<file path="src/rtl/state_emit_pkg.sv">
// Shared definitions for the state change emitter.
// FSM encoding, delay select width and hold counter sizing.
package state_emit_pkg;

  localparam int DELAY_SEL_W = 4;

  typedef enum logic {
    ST_IDLE = 1'b0,
    ST_HOLD = 1'b1
  } state_t;

  // Counter must hold the largest window: 15 * step without truncation.
  function automatic int cnt_width(input int step);
    return $clog2(15 * step + 1);
  endfunction

endpackage

</file>
<file path="src/rtl/sync_fifo.sv">
// Single-clock request buffer with occupancy level.
// Head word is readable whenever the buffer is non-empty.
module sync_fifo
  import state_emit_pkg::*;
#(
  parameter int DATA_W     = 8,
  parameter int FIFO_DEPTH = 4
) (
  input  logic                        clk,
  input  logic                        reset,
  input  logic                        push,
  input  logic                        pop,
  input  logic [DATA_W-1:0]           wdata,
  output logic [DATA_W-1:0]           rdata,
  output logic                        full,
  output logic                        empty,
  output logic [$clog2(FIFO_DEPTH):0] level
);

  localparam int AW = $clog2(FIFO_DEPTH);
  localparam int LW = AW + 1;

  logic [DATA_W-1:0] mem [FIFO_DEPTH];
  logic [AW-1:0]     wr_ptr;
  logic [AW-1:0]     rd_ptr;
  logic              push_ok;
  logic              pop_ok;

  assign full    = (level == LW'(FIFO_DEPTH));
  assign empty   = (level == '0);
  assign push_ok = push && !full;
  assign pop_ok  = pop && !empty;
  assign rdata   = mem[rd_ptr];

  // Storage write; contents need no reset since level gates reads.
  always_ff @(posedge clk) begin
    if (push_ok) mem[wr_ptr] <= wdata;
  end

  // Pointer and occupancy bookkeeping.
  always_ff @(posedge clk) begin
    if (reset) begin
      wr_ptr <= '0;
      rd_ptr <= '0;
      level  <= '0;
    end else begin
      if (push_ok) wr_ptr <= wr_ptr + AW'(1);
      if (pop_ok)  rd_ptr <= rd_ptr + AW'(1);
      if (push_ok && !pop_ok)      level <= level + LW'(1);
      else if (pop_ok && !push_ok) level <= level - LW'(1);
    end
  end

endmodule

</file>
<file path="src/rtl/state_change_emitter.sv">
// Buffers requested output states and publishes each change,
// then holds it for a programmable guard window.
module state_change_emitter
  import state_emit_pkg::*;
#(
  parameter int DATA_W      = 8,
  parameter int STEP_CYCLES = 10000,
  parameter int FIFO_DEPTH  = 4
) (
  input  logic                        clk,
  input  logic                        reset,
  input  logic                        in_valid,
  output logic                        in_ready,
  input  logic [DATA_W-1:0]           in_data,
  input  logic [DELAY_SEL_W-1:0]      delay_sel,
  input  logic                        enable,
  output logic [DATA_W-1:0]           state_out,
  output logic                        state_strobe,
  output logic                        busy,
  output logic [$clog2(FIFO_DEPTH):0] fifo_level
);

  localparam int CNT_W = cnt_width(STEP_CYCLES);
  localparam logic [CNT_W-1:0] STEP_C = CNT_W'(STEP_CYCLES);

  logic [DATA_W-1:0] head;
  logic              full;
  logic              empty;
  logic              push;
  logic              pop;

  state_t            state;
  state_t            state_nxt;
  logic [CNT_W-1:0]  cnt;
  logic [CNT_W-1:0]  cnt_nxt;
  logic [DATA_W-1:0] out_nxt;
  logic              strobe_nxt;

  assign in_ready = !full && !reset;
  assign push     = in_valid && in_ready;
  assign busy     = (state == ST_HOLD);

  sync_fifo #(
    .DATA_W    (DATA_W),
    .FIFO_DEPTH(FIFO_DEPTH)
  ) u_fifo (
    .clk  (clk),
    .reset(reset),
    .push (push),
    .pop  (pop),
    .wdata(in_data),
    .rdata(head),
    .full (full),
    .empty(empty),
    .level(fifo_level)
  );

  // Next-state logic: issue a differing head word, or wait out the window.
  always_comb begin
    state_nxt  = state;
    cnt_nxt    = cnt;
    out_nxt    = state_out;
    strobe_nxt = 1'b0;
    pop        = 1'b0;
    unique case (state)
      ST_IDLE: begin
        if (!empty && enable) begin
          pop = 1'b1;
          if (head != state_out) begin
            out_nxt    = head;
            strobe_nxt = 1'b1;
            cnt_nxt    = CNT_W'(delay_sel) * STEP_C;
            state_nxt  = ST_HOLD;
          end
        end
      end
      ST_HOLD: begin
        if (cnt != '0) cnt_nxt = cnt - CNT_W'(1);
        else           state_nxt = ST_IDLE;
      end
      default: state_nxt = ST_IDLE;
    endcase
  end

  // State, counter and published output registers.
  always_ff @(posedge clk) begin
    if (reset) begin
      state        <= ST_IDLE;
      cnt          <= '0;
      state_out    <= '0;
      state_strobe <= 1'b0;
    end else begin
      state        <= state_nxt;
      cnt          <= cnt_nxt;
      state_out    <= out_nxt;
      state_strobe <= strobe_nxt;
    end
  end

endmodule

</file>
<file path="config.mk">
export PLATFORM = ihp-sg13g2
export DESIGN_NAME = state_change_emitter
export DESIGN_NICKNAME = d
export VERILOG_FILES = /design/src/rtl/state_emit_pkg.sv /design/src/rtl/sync_fifo.sv /design/src/rtl/state_change_emitter.sv
export SDC_FILE = /design/constraint.sdc
export NUM_CORES = 1
export LEC_CHECK = 0
export ABC_AREA = 1
export BUFFER_PORTS_ARGS = -buffer_cell sg13g2_buf_2
export CAP_MARGIN = 20
export CORE_MARGIN = 20
export CORE_UTILIZATION = 30
export DETAILED_ROUTE_END_ITERATION = 10
export MAX_ROUTING_LAYER = Metal4
export PLACE_DENSITY = 0.48
export SYNTH_ARGS = -nofsm -noshare
export SYNTH_HDL_FRONTEND = slang
export SYNTH_SLANG_ARGS = --single-unit
</file>
<file path="constraint.sdc">
create_clock -name clk -period 3.9 [get_ports clk]
set_input_delay 0.39 -clock clk [delete_from_list [all_inputs] [get_ports clk]]
set_output_delay 0.39 -clock clk [all_outputs]
set_load 0.02 [all_outputs]
</file>
* Word-level counts from Yosys, hierarchy flattened *
Memory sizes are Yosys's and may differ from the RTL's. A register that Yosys moved wholly into a read port is not among the register bits.
Cells that the tools add are included.

storage, ports and cells
  memories kept = 1
  bits of input ports = 16
  logic and storage cells = 54
  bits in writable memories = 32
  flip-flop bits (word level) = 35
  output and inout port bits = 14

memories
  memory      words  bits a word  rd ports  clocked after Yosys merged registers in  write ports  line             RTL
  u_fifo.mem  4      8            1         1                                        1            sync_fifo.sv:23  logic [DATA_W-1:0] mem [FIFO_DEPTH];

operators by class
  $mul = 1
  reduce and logical (&&, ||, !) cells = 18
  bitwise logic cells = 1
  add/sub/neg operators = 5
  eq/ne operators = 5
  multiplexer cells = 16

operators by type and width
  operator                                                                 number
  18-bit two-way mux                                                       3
  18-bit case mux with 2 select lines                                      1
  18-bit nonzero test                                                      1
  18-bit by 1-bit subtractor with 18-bit output, second input constant     1
  4-bit by 10-bit multiplier with 14-bit output, second input constant     1
  8-bit inequality test                                                    1
  1-bit logical AND                                                        7
  1-bit two-way mux                                                        7
  3-bit two-way mux                                                        2
  3-bit AND reduction                                                      2
  1-bit zero test                                                          5
  2-bit by 1-bit adder with 2-bit output, second input constant            2
  2-bit two-way mux                                                        2
  2-bit inequality test, second input constant                             2
  3-bit by 1-bit adder with 3-bit output, second input constant            1
  3-bit equality test, second input constant                               1
  3-bit zero test                                                          1
  3-bit by 1-bit subtractor with 3-bit output, second input constant       1
  2-bit by 1-bit inequality test with 1-bit output, second input constant  1
  1-bit case mux with 2 select lines                                       1
  2-bit nonzero test                                                       1
  2-bit OR reduction                                                       1
  1-bit inverter                                                           1

* Logic depth before layout (Yosys ltp) *
Gate-level depths: netlist (run 1).

  depth after elaboration = 9
  gate-level depth with buffers = 16
  depth with buffers taken out = 14

* Modules after synthesis *
A second synthesis (run 1) with hierarchy kept.

second synthesis, totals
  cells, all modules = 476
  area total of the unflattened synthesis = 6816.2 um^2

by module, submodules not included
  module                seq. area each (um^2)  area each (um^2)  times used  cells an instance
  sync_fifo             2008.5                 3485.2            1           221
  state_change_emitter  1371.7                 3331.0            1           255

* Worst setup path before layout (run 1) *
Ideal clock, no wire load.

  kind = reg2reg
  from = reg cnt[0]
  to = reg cnt[10]
  path buffers = 1
  cell stages (with the launch flop) = 15
  path slack = 1945 ps
  library setup time = 117 ps
  arrival = 1839 ps
  period minus slack after synthesis = 1955 ps
  required time = 3783 ps
  path through = dfrbpq_1 -> nor2_2 -> nand4_1 -> nor3_2 -> nand4_1 -> nor3_2 -> nand3_1 -> nor3_2 -> nand3_1 -> nand2_2 -> nand2_2 -> nor2_2 -> buf_8 -> nand2_1 -> nand2_1

on the way
  cells in the longest elaborated chain, start to end = 3
  elaborated cells between the ends (all ways) = 6
  those cells by class = add/sub (1); eq/ne (1); mux (2); reduce/logical (2)

ends and longest elaborated chain
  what                                                                                    line                        RTL
  start: declaration                                                                      state_change_emitter.sv:34  logic [CNT_W-1:0] cnt;
  start signal: assignment                                                                state_change_emitter.sv:94  cnt <= cnt_nxt;
  18-bit by 1-bit subtractor with 18-bit output or 18-bit nonzero test (tied branches)    state_change_emitter.sv:78  if (cnt != '0) cnt_nxt = cnt - CNT_W'(1);
  18-bit two-way mux or 2-bit by 1-bit inequality test with 1-bit output (tied branches)  --
  18-bit case mux with 2 select lines or 3-bit AND reduction (tied branches)              --

Parallel ways exist; a longest one is shown, timed or not. The select of a mux whose other input is x is not followed.
A chain may end at the register's enable or synchronous reset.

* Worst setup path after layout (run 1) *
  from = reg cnt[0]
  to = reg cnt[8]

The elaborated chain is that of the path after synthesis.

==> flow_metrics.py, run 1 <==
metrics = {
    "run_status": {
        "outcome": "finished, violations left",
        "violations": "fanout limit",
    },
    "die": {
        "core_um2": 21240,
        "pin_count": 30,
        "die_h_um": 188.3,
        "die_area_um2": 35440,
        "rows": 38,
        "die_w_um": 188.3,
        "taps": 0,
        "initial_core_util": 0.3105,
    },
    "grt": {
        "grt-ovfl-total": 0,
        "gr-usage-all-layers": 0.06649,
        "grt_pass1_wl_mm": 19.17,
        "antenna_found_initial": 0,
        "grt_max_degree": 17,
        "grt_pass1_vias": 3209,
    },
    "min_path": {
        "hp-class": "flop to flop",
    },
    "cts": {
        "holdBufCountCts": 0,
        "clk_pin_slew_worst_paths_ns": 0.03,
        "cts_max_path_buffers": 2,
        "numClockSinks": 69,
        "htreeDepth": 4,
        "cts_setup_buffers": 0,
        "cts-root-buf": "buf_8",
        "clkLatencyLatePin_ns": 0.30,
        "cts_tree": "built",
        "cts_buffers": 17,
        "cts_resized": 0,
    },
    "drt": {
        "dr.pass1.iters": 5,
        "highest_layer": "Metal4",
        "ant_nets": 0,
        "wl_metal4_um": 183,
        "num_vias": 3140,
        "wirelength_metal2_mm": 6.174,
        "wirelength_mm": 11.76,
        "viasPerCell": 5.331,
        "post-route-drc-count": 0,
        "dr_wl_metal3_mm": 5.404,
        "drt_iter0_drc": 157,
        "wl_per_cell_um": 19.97,
    },
    "layout": {
        "drive_above_1_share": 0.09168,
        "nFillCells": 1386,
        "diodes": 0,
        "fin_nets": 596,
        "layout_common_cells": "109 x nand2_1, 69 x o21ai_1, 69 x dfrbpq_1, 69 x tiehi, 66 x inv_1",
        "area_growth_pct": 24.02,
        "final_common_cell": "nand2_1",
    },
    "sta": {
        "tns_ns": 0,
        "grt_setup_unrepaired": "no",
        "tightest_slew_ns": 0.2523,
        "fin_skew_ns": 0.007308,
        "fmax_mhz": 405.3,
        "slew_headroom": 0.8994,
        "drv_fanout": 1,
        "worst_slack_ns": 1.433,
        "period_share": 0.6327,
        "fin_crit_ns": 2.467,
        "finalHoldViolCount": 0,
        "setup_viol": 0,
        "slew_viol_final": 0,
    },
    "power": {
        "p_sw_frac": 0.2820,
        "pwr-share-seq": 0.454,
        "power_density_nw_per_um2": 377.6,
        "pwr-share-clk": 0.286,
        "p_sw_w": 0.0008706,
        "p_leak_nw": 849.3,
        "ir_drop_uv": 5879,
        "p_int_w": 0.002216,
        "pwr-share-comb": 0.260,
    },
    "setup_path": {
        "critPathMaxFanout": 8,
        "arrival_ns": 2.64,
        "critPathLaunchType": "flop",
        "crit_type": "flop to flop",
        "required_ns": 4.07,
        "endpoint_kind": "flop",
    },
    "placement": {
        "pre_cts_slack_ns": 1.444,
        "post-dp-hpwl_mm": 8.884,
        "io_buffers": 29,
        "gp_congestion": 0.6054,
    },
    "logic_synthesis": {
        "synth_cell_type_count": 27,
        "syn-instance-count": 457,
        "yosysSeqAreaShare": 0.5127,
        "avgSynthCellArea_um2": 14.43,
        "yosysWarnings": 1,
        "synth_area_um2": 6594,
        "ys_ff_latch": 69,
    },
    "job": {
        "drv_cap": 0,
    },
}
## power groups by stage
stage | sequential (W) | combinational (W) | clock [W]
floorplan | 0.00140 | 0.000605 | 0
global placement | 0.00141 | 0.000800 | 0
finish | 0.00140 | 0.000803 | 0.000884
detailed placement | 0.00141 | 0.000805 | 0
global route | 0.00143 | 0.000922 | 0.000932
CTS | 0.00141 | 0.000811 | 0.000900
## sequential cells by signal, summed over array words and instances (netlist names), named ones only
name and flops:
state_strobe 1, u_fifo.wr_ptr 2, u_fifo.rd_ptr 2, cnt 18
state_out 8, busy 1, u_fifo.mem 32, u_fifo.level 3
## metrics by stage
stage	hold WS (ns)	util	instances	cell area, µm²	power [W]
floorplan	0.2679	-	525	7087	0.002010
global placement	0.2787	0.3470	561	7368	0.002215
detailed placement	0.2823	0.3470	561	7368	0.002220
CTS	0.2726	0.3851	589	8178	0.003119
global route	0.2858	0.3851	589	8178	0.003281
finish	0.2855	0.3851	589	8178	0.003088
## cell type report
class | instances | area [µm²] | share of cell area
Sequential cell | 69 | 3380 | 0.4134
Multi-Input combinational cell | 316 | 2758 | 0.3373
Clock buffer | 17 | 749.3 | 0.09164
Inverter | 55 | 299.4 | 0.03661
Tie cell | 69 | 500.8 | 0.06124
Timing Repair Buffer | 52 | 430.0 | 0.05258
Clock inverter | 11 | 59.88 | 0.007322
## routing by layer
| layer | global-route usage | vias to the layer above |
|---|---|---|
| Metal1 | - | 1725 |
| Metal2 | 0.1148 | 1383 |
| Metal3 | 0.08046 | 32 |
| Metal4 | 0 | 0 |
| Metal5 | - | - |
## cells in the mapped netlist
| library cell | count | area [µm²] |
|---|---|---|
| nand2_1 | 109 | 791.1 |
| dfrbpq_1 | 69 | 3380 |
| o21ai_1 | 69 | 626.0 |
| inv_1 | 55 | 299.4 |
| a21oi_1 | 49 | 444.5 |
| nor2_1 | 33 | 239.5 |
| buf_1 | 14 | 101.6 |
| xnor2_1 | 10 | 145.2 |
| nand3_1 | 7 | 63.50 |
| nor3_1 | 5 | 45.36 |
| a21o_1 | 4 | 50.80 |
| a22oi_1 | 4 | 43.39 |
| xor2_1 | 4 | 58.06 |
| nand4_1 | 3 | 32.66 |
| nor2_2 | 3 | 32.66 |
| nor3_2 | 3 | 48.99 |
| and2_1 | 2 | 18.14 |
| buf_8 | 2 | 47.17 |
| nand2_2 | 2 | 21.77 |
| nand2b_1 | 2 | 18.14 |
| nor2b_1 | 2 | 18.14 |
| a221oi_1 | 1 | 14.52 |
| and3_1 | 1 | 12.70 |
| nand3b_1 | 1 | 12.70 |
| nor4_1 | 1 | 10.89 |
| or2_1 | 1 | 9.072 |
| tiehi | 1 | 7.258 |
## kinds of logic (layout without fill, tap and decap cells)
group,after synthesis,in the layout,share of synthesized area
flip-flops,69,69,0.5127
buffers and inverters,71,135,0.06797
XOR/XNOR,14,14,0.03082
other,1,69,0.001101
AO/OA/AOI/OAI,127,127,0.1788
AND/OR/NAND/NOR,175,175,0.2086
## critical path, stage by stage (launching register included)
cell and delay, ns:
dfrbpq_1 0.22, nor2_2 0.10, nand4_1 0.24, nor3_2 0.20, nand4_1 0.27, nor3_2 0.19
nand3_1 0.18, nor3_2 0.15, nand3_1 0.17, a21oi_1 0.17, nor2_2 0.07, buf_1 0.14
buf_1 0.17, nand2_1 0.06, nand2_1 0.05
## final timing paths
check / depth (start not counted) / end / from / slack (ns)
worst min-delay path: 2 / u_fifo.mem[0][3]$_DFFE_PP_ / u_fifo.mem[0][3]$_DFFE_PP_ / 0.29
worst max register to register: 14 / cnt[8]$_SDFFE_PP0P_ / cnt[0]$_SDFFE_PP0P_ / 1.43
worst max-delay path: 14 / cnt[8]$_SDFFE_PP0P_ / cnt[0]$_SDFFE_PP0P_ / 1.43
worst min register to register: 2 / u_fifo.mem[0][3]$_DFFE_PP_ / u_fifo.mem[0][3]$_DFFE_PP_ / 0.29
(Power assumes the default switching activity.)
==> run 2: changes to the inputs <==
--- a/config.mk
+++ b/config.mk
@@ -5,7 +5,7 @@
 export SDC_FILE = /design/constraint.sdc
 export NUM_CORES = 1
 export LEC_CHECK = 0
-export ABC_AREA = 1
+export ABC_AREA = 0
 export BUFFER_PORTS_ARGS = -buffer_cell sg13g2_buf_2
 export CAP_MARGIN = 20
 export CORE_MARGIN = 20
==> constraint.sdc (replaced) <==
create_clock -name clk -period 2.28 [get_ports clk]
set_input_delay 0.228 -clock clk [delete_from_list [all_inputs] [get_ports clk]]
set_output_delay 0.228 -clock clk [all_outputs]
set_load 0.02 [all_outputs]
==> flow_metrics.py, run 2 <==
metrics = {
    "run_status": {
        "violations": "fanout limit",
        "outcome": "finished, violations left",
    },
    "drt": {
        "ant_nets": 0,
        "wl_metal4_um": 218,
        "num_vias": 2967,
        "wirelength_mm": 12.37,
        "wl_per_cell_um": 24.21,
        "dr.pass1.iters": 5,
        "dr_wl_metal3_mm": 5.180,
        "post-route-drc-count": 0,
        "wirelength_metal2_mm": 6.972,
        "viasPerCell": 5.806,
        "drt_iter0_drc": 92,
    },
    "sta": {
        "slew_headroom": 0.8289,
        "setup_viol": 0,
        "fmax_mhz": 542.4,
        "grt_setup_unrepaired": "no",
        "finalHoldViolCount": 0,
        "period_share": 0.8086,
        "drv_fanout": 1,
        "slew_viol_final": 0,
        "fin_skew_ns": 0.006901,
        "tns_ns": 0,
        "fin_crit_ns": 1.844,
        "tightest_slew_ns": 0.4290,
    },
    "setup_path": {
        "endpoint_kind": "flop",
        "path_cells": "buf_2 -> mux4_1 -> xor2_1 -> nor4_1 -> a21o_1 -> nand2_1 -> a221oi_1",
        "required_ns": 2.42,
        "arrival_ns": 1.99,
        "critPathMaxFanout": 8,
        "critPathLaunchType": "flop",
        "crit_type": "flop to flop",
        "slowest_stage": "mux4_1",
        "slowest_delay_ns": 0.30,
    },
    "layout": {
        "final_util": 0.3766,
        "nFillCells": 1417,
        "multi_input_area_um2": 3112,
        "drive_above_1_share": 0.1037,
        "top_register": "u_fifo.mem",
        "largest_registers": "u_fifo.mem x32, cnt x18, state_out x8",
        "fin_nets": 518,
        "area_growth_pct": 21.91,
        "largest_reg_flops": 32,
        "diodes": 0,
        "ff_latch_area_um2": 3380,
        "layout_common_cells": "69 x dfrbpq_1, 69 x tiehi, 40 x nand2_1",
    },
    "logic_synthesis": {
        "ys_top_cells_by_area": "dfrbpq_1 49%, mux2_1 9.3%, mux4_1 4.4%",
        "synth_area_um2": 6864,
        "syn-instance-count": 385,
        "ys_ff_latch": 69,
        "synth.most_common_cell": "dfrbpq_1",
        "synth_common_cells": "69 x dfrbpq_1, 40 x nand2_1, 37 x nor2_1",
        "synth_top_area_share": 0.4925,
        "synth_largest_area_cell": "dfrbpq_1",
        "synth_flop_cell": "dfrbpq_1",
        "yosysSeqAreaShare": 0.4925,
        "synth_cell_type_count": 35,
        "avgSynthCellArea_um2": 17.83,
        "yosysWarnings": 1,
    },
    "die": {
        "die_w_um": 191.3,
        "die_h_um": 191.3,
        "pin_count": 30,
        "rows": 39,
        "die_area_um2": 36580,
        "taps": 0,
        "core_um2": 22220,
        "initial_core_util": 0.3089,
    },
    "grt": {
        "antenna_found_initial": 0,
        "grt_pass1_wl_mm": 19.63,
        "grt_max_degree": 17,
        "gr-usage-all-layers": 0.06604,
        "grt-ovfl-total": 0,
        "grt_pass1_vias": 3082,
    },
    "cts": {
        "clkLatencyLatePin_ns": 0.30,
        "cts_resized": 0,
        "cts-root-buf": "buf_8",
        "cts_tree": "built",
        "clk_pin_slew_worst_paths_ns": 0.03,
        "holdBufCountCts": 0,
        "cts_buffers": 17,
        "numClockSinks": 69,
        "cts_setup_buffers": 0,
        "cts_max_path_buffers": 2,
        "htreeDepth": 4,
    },
    "min_path": {
        "hp-class": "input port to flop",
    },
    "placement": {
        "io_buffers": 29,
        "post-dp-hpwl_mm": 9.274,
        "gp_congestion": 0.5854,
    },
    "power": {
        "p_leak_nw": 908.2,
        "power_density_nw_per_um2": 681.2,
        "ir_drop_uv": 10040,
    },
    "job": {
        "drv_cap": 0,
    },
}
run 2: path summary, 6_finish.rpt:
check                             from                         end  slack (ns)  cells past startpoint
hold / removal              in_data[3]  u_fifo.mem[3][3]$_DFFE_PP_        0.15                      2
hold reg to reg   cnt[16]$_SDFFE_PP0P_        cnt[16]$_SDFFE_PP0P_        0.30                      2
setup reg to reg                  flop        cnt[14]$_SDFFE_PP0P_        0.44                      7
setup / recovery                  flop        cnt[14]$_SDFFE_PP0P_        0.44                      7
run 2: power by group:
| part | switching [W] | internal (W) |
|---|---|---|
| Clock | 0.000440 | 0.00106 |
| Combinational | 0.000976 | 0.000771 |
| Sequential | 0.000212 | 0.00224 |
| Total | 0.00163 | 0.00407 |
run 2: critical path, delay by kind of cell (launching register included):
family | cells | cell delay, ns
AO/OA/AOI/OAI | 2 | 0.46
XOR/XNOR | 1 | 0.11
buffers and inverters | 1 | 0.20
flip-flops | 1 | 0.17
multiplexers | 1 | 0.30
AND/OR/NAND/NOR | 2 | 0.46
run 2: cells by family (layout without fill, tap and decap cells):
logic type,count (synthesis),in the layout,share of synthesized area
AOI/OAI and AO/OA,80,80,0.1142
xor gates and xnor gates,16,16,0.03384
buffers and inverters,44,102,0.05313
DFF,69,69,0.4925
muxes,43,43,0.1369
other,1,69,0.001057
and+or+nand+nor,132,132,0.1684
run 2: routing by layer:
layer	share of wire	GRT usage	vias to the layer above
Metal2	0.56	0.1240	1328
Metal4	0.018	0	0
Metal5	0	-	-
Metal1	-	-	1591
Metal3	0.42	0.07228	48
run 2: final cells by class:
type	instances	area share
clock buffers	17	0.08955
clock inverters	11	0.007155
inverters	15	0.009757
multi-input cells	271	0.3719
flip-flops and latches	69	0.4039
tie cells	69	0.05984
repair buffers	59	0.05789
run 2: stage by stage:
step           setup slack, ns  hold WS, ns  power, W  cells  area (µm²)
2_1_floorplan           0.8601       0.2713  0.003824    453        7357
3_3_place_gp            0.4555       0.2987  0.004224    483        7559
3_5_place_dp            0.4275       0.3026  0.004211    483        7559
4_1_cts                 0.4099       0.1241  0.005741    511        8368
5_1_grt                 0.3038       0.1258  0.006007    511        8368
6_report                0.4363       0.1467  0.005701    511        8368
==> run 3: changes to the inputs <==
--- a/config.mk
+++ b/config.mk
@@ -5,7 +5,7 @@
 export SDC_FILE = /design/constraint.sdc
 export NUM_CORES = 1
 export LEC_CHECK = 0
-export ABC_AREA = 0
+export ABC_AREA = 1
 export BUFFER_PORTS_ARGS = -buffer_cell sg13g2_buf_2
 export CAP_MARGIN = 20
 export CORE_MARGIN = 20
==> constraint.sdc (replaced) <==
create_clock -name clk -period 1.7 [get_ports clk]
set_input_delay 0.17 -clock clk [delete_from_list [all_inputs] [get_ports clk]]
set_output_delay 0.17 -clock clk [all_outputs]
set_load 0.02 [all_outputs]
==> flow_metrics.py, run 3 (synthesized netlist as in run 1, its figures left out) <==
metrics = {
    "sta": {
        "worst_slack_ns": -0.2469,
        "setup_viol": 19,
        "fin_skew_ns": 0.01355,
        "drv_fanout": 1,
        "fin_crit_ns": 1.947,
        "timing.hold.ws_ns": 0.06914,
        "fmax_mhz": 513.6,
        "tightest_slew_ns": 0.3107,
        "grt_setup_unrepaired": "yes",
        "slew_viol_final": 0,
        "period_share": 1.145,
        "finalHoldViolCount": 0,
        "slew_headroom": 0.8761,
    },
    "die": {
        "core_um2": 21240,
        "die_w_um": 188.3,
        "die_h_um": 188.3,
        "taps": 0,
        "die_area_um2": 35440,
        "pin_count": 30,
        "rows": 38,
        "initial_core_util": 0.3105,
    },
    "setup_path": {
        "rr_worst_depth": 16,
        "required_ns": 1.87,
        "crit_end": "cnt[13]$_SDFFE_PP0P_",
        "arrival_ns": 2.12,
        "endpoint_kind": "flop",
        "r2r_end": "cnt[13]$_SDFFE_PP0P_",
        "critPathLaunchType": "flop",
        "r2r_slack_ns": -0.25,
        "worstReg2RegStart": "cnt[1]$_SDFFE_PP0P_",
        "crit_type": "flop to flop",
        "startpoint": "cnt[1]$_SDFFE_PP0P_",
        "critPathMaxFanout": 8,
    },
    "layout": {
        "design_area_um2": 8941,
        "final_common_cell": "nand2_1",
        "nFillCells": 1347,
        "fin_nets": 658,
        "drive_above_1_share": 0.1674,
        "diodes": 0,
        "area_growth_pct": 35.61,
        "top_register": "u_fifo.mem",
        "largest_reg_flops": 32,
        "largest_registers": "u_fifo.mem x32, cnt x18, state_out x8",
        "layout_common_cells": "85 x nand2_1, 69 x o21ai_1, 69 x tiehi",
    },
    "run_status": {
        "violations": "fanout limit, setup timing",
        "outcome": "finished, violations left",
    },
    "grt": {
        "grt_use_metal4": 0,
        "grt_pass1_wl_mm": 20.87,
        "grt_max_degree": 17,
        "grt.busiest_layer": "Metal2",
        "grtUsagemetal3": 0.08210,
        "gr-usage-all-layers": 0.07090,
        "grt_use_metal2": 0.1272,
        "grt-ovfl-total": 0,
        "grt_pass1_vias": 3427,
        "antenna_found_initial": 0,
    },
    "cts": {
        "cts_buffers": 17,
        "htreeDepth": 4,
        "numClockSinks": 69,
        "clkLatencyLatePin_ns": 0.30,
        "cts_max_path_buffers": 2,
        "cts-root-buf": "buf_8",
        "clk_pin_slew_worst_paths_ns": 0.03,
        "cts_tree": "built",
        "holdBufCountCts": 0,
    },
    "power": {
        "p_leak_nw": 813.1,
        "power_density_nw_per_um2": 873.3,
        "power_w": 0.007808,
        "ir_drop_uv": 17240,
    },
    "drt": {
        "num_vias": 3353,
        "ant_nets": 0,
        "wl_per_cell_um": 19.99,
        "dr_wl_metal3_mm": 5.762,
        "drt_iter0_drc": 149,
        "dr.pass1.iters": 4,
        "wirelength_mm": 13.02,
        "wirelength_metal2_mm": 6.941,
        "viasPerCell": 5.151,
        "post-route-drc-count": 0,
        "wl_metal4_um": 311,
    },
    "job": {
        "drv_cap": 0,
    },
    "placement": {
        "io_buffers": 29,
        "gp_congestion": 0.6116,
        "post-dp-hpwl_mm": 9.781,
        "placed_area_um2": 7753,
    },
    "min_path": {
        "hp-class": "input port to flop",
        "hold_depth": 2,
    },
}
==> run 3: changes by cell type in the layout (fill, tap and decap cells not counted), sizes merged, moves of 4 or more <==
| cell | delta |
|---|---|
| inv | +40 |
| a21oi | +18 |
| nor3 | -5 |
| nand2 | +71 |
| mux4 | -8 |
| nor4 | -7 |
| or3 | -4 |
| xor2 | -6 |
| a221oi | -5 |
| a22oi | -4 |
| o21ai | +37 |
| xnor2 | +4 |
| buf | +55 |
| mux2 | -35 |
==> run 3: per-layer routing <==
layer | vias to the layer above | part of all wire
Metal5 | - | 0
Metal4 | 0 | 0.024
Metal3 | 61 | 0.44
Metal2 | 1452 | 0.53
Metal1 | 1840 | -
==> run 3: cell type report <==
type | count | area, µm² | area share
Sequential cell | 69 | 3387 | 0.3789
Multi-Input combinational cell | 316 | 2870 | 0.3210
Timing Repair Buffer | 114 | 1069 | 0.1195
Clock buffer | 17 | 749.3 | 0.08381
Tie cell | 69 | 500.8 | 0.05601
Inverter | 55 | 304.8 | 0.03409
Clock inverter | 11 | 59.88 | 0.006696
==> run 3: how the worst min path moves through the flow <==
stage	start	endpoint	slack [ns]
after global placement	u_fifo.mem[2][6]$_DFFE_PP_	u_fifo.mem[2][6]$_DFFE_PP_	0.28
after global routing	reset	u_fifo.level[1]$_SDFFE_PP0P_	0.03
after detailed placement	u_fifo.mem[2][3]$_DFFE_PP_	u_fifo.mem[2][3]$_DFFE_PP_	0.28
after CTS	reset	u_fifo.level[1]$_SDFFE_PP0P_	0.06
after floorplan	u_fifo.mem[0][0]$_DFFE_PP_	u_fifo.mem[0][0]$_DFFE_PP_	0.27
final	reset	u_fifo.level[1]$_SDFFE_PP0P_	0.07
==> run 3: per-stage QoR <==
| step | TNS (ns) | setup WS (ns) | util | cells |
|---|---|---|---|---|
| after floorplan | -3.514 | -0.2382 | - | 525 |
| after global placement | -2.689 | -0.1762 | 0.3651 | 598 |
| after detailed placement | -2.419 | -0.1631 | 0.3651 | 598 |
| after CTS | -1.898 | -0.1239 | 0.4159 | 648 |
| after global routing | -7.690 | -0.4513 | 0.4211 | 651 |
| final | -4.191 | -0.2469 | 0.4211 | 651 |
==> run 3: where the power goes <==
group          switching, W  total (W)  internal [W]
registers          0.000261    0.00322       0.00296
clock network      0.000583    0.00201       0.00143
logic               0.00141    0.00258       0.00117
==> run 3: repair_timing <==
item / 4_1_cts / 5_1_grt
endpoints found under the setup margin: 18 / 27
pin swaps: 4 / 11
resized for setup: 21 / 25
setup buffers: 23 / 6
==> run 3: worst max-delay path: stages, from the launching register on <==
cell and delay [ns]:
dfrbpq_2 0.18, nor2_2 0.07, buf_1 0.07, nand4_1 0.11, buf_2 0.11, nor3_2 0.09
nand4_1 0.17, nor3_2 0.11, nand3_1 0.14, nor3_2 0.12, nand3_1 0.17, nand2_2 0.07
nand2_2 0.07, nor2_2 0.13, buf_8 0.12, nand2_1 0.05, nand2_1 0.04
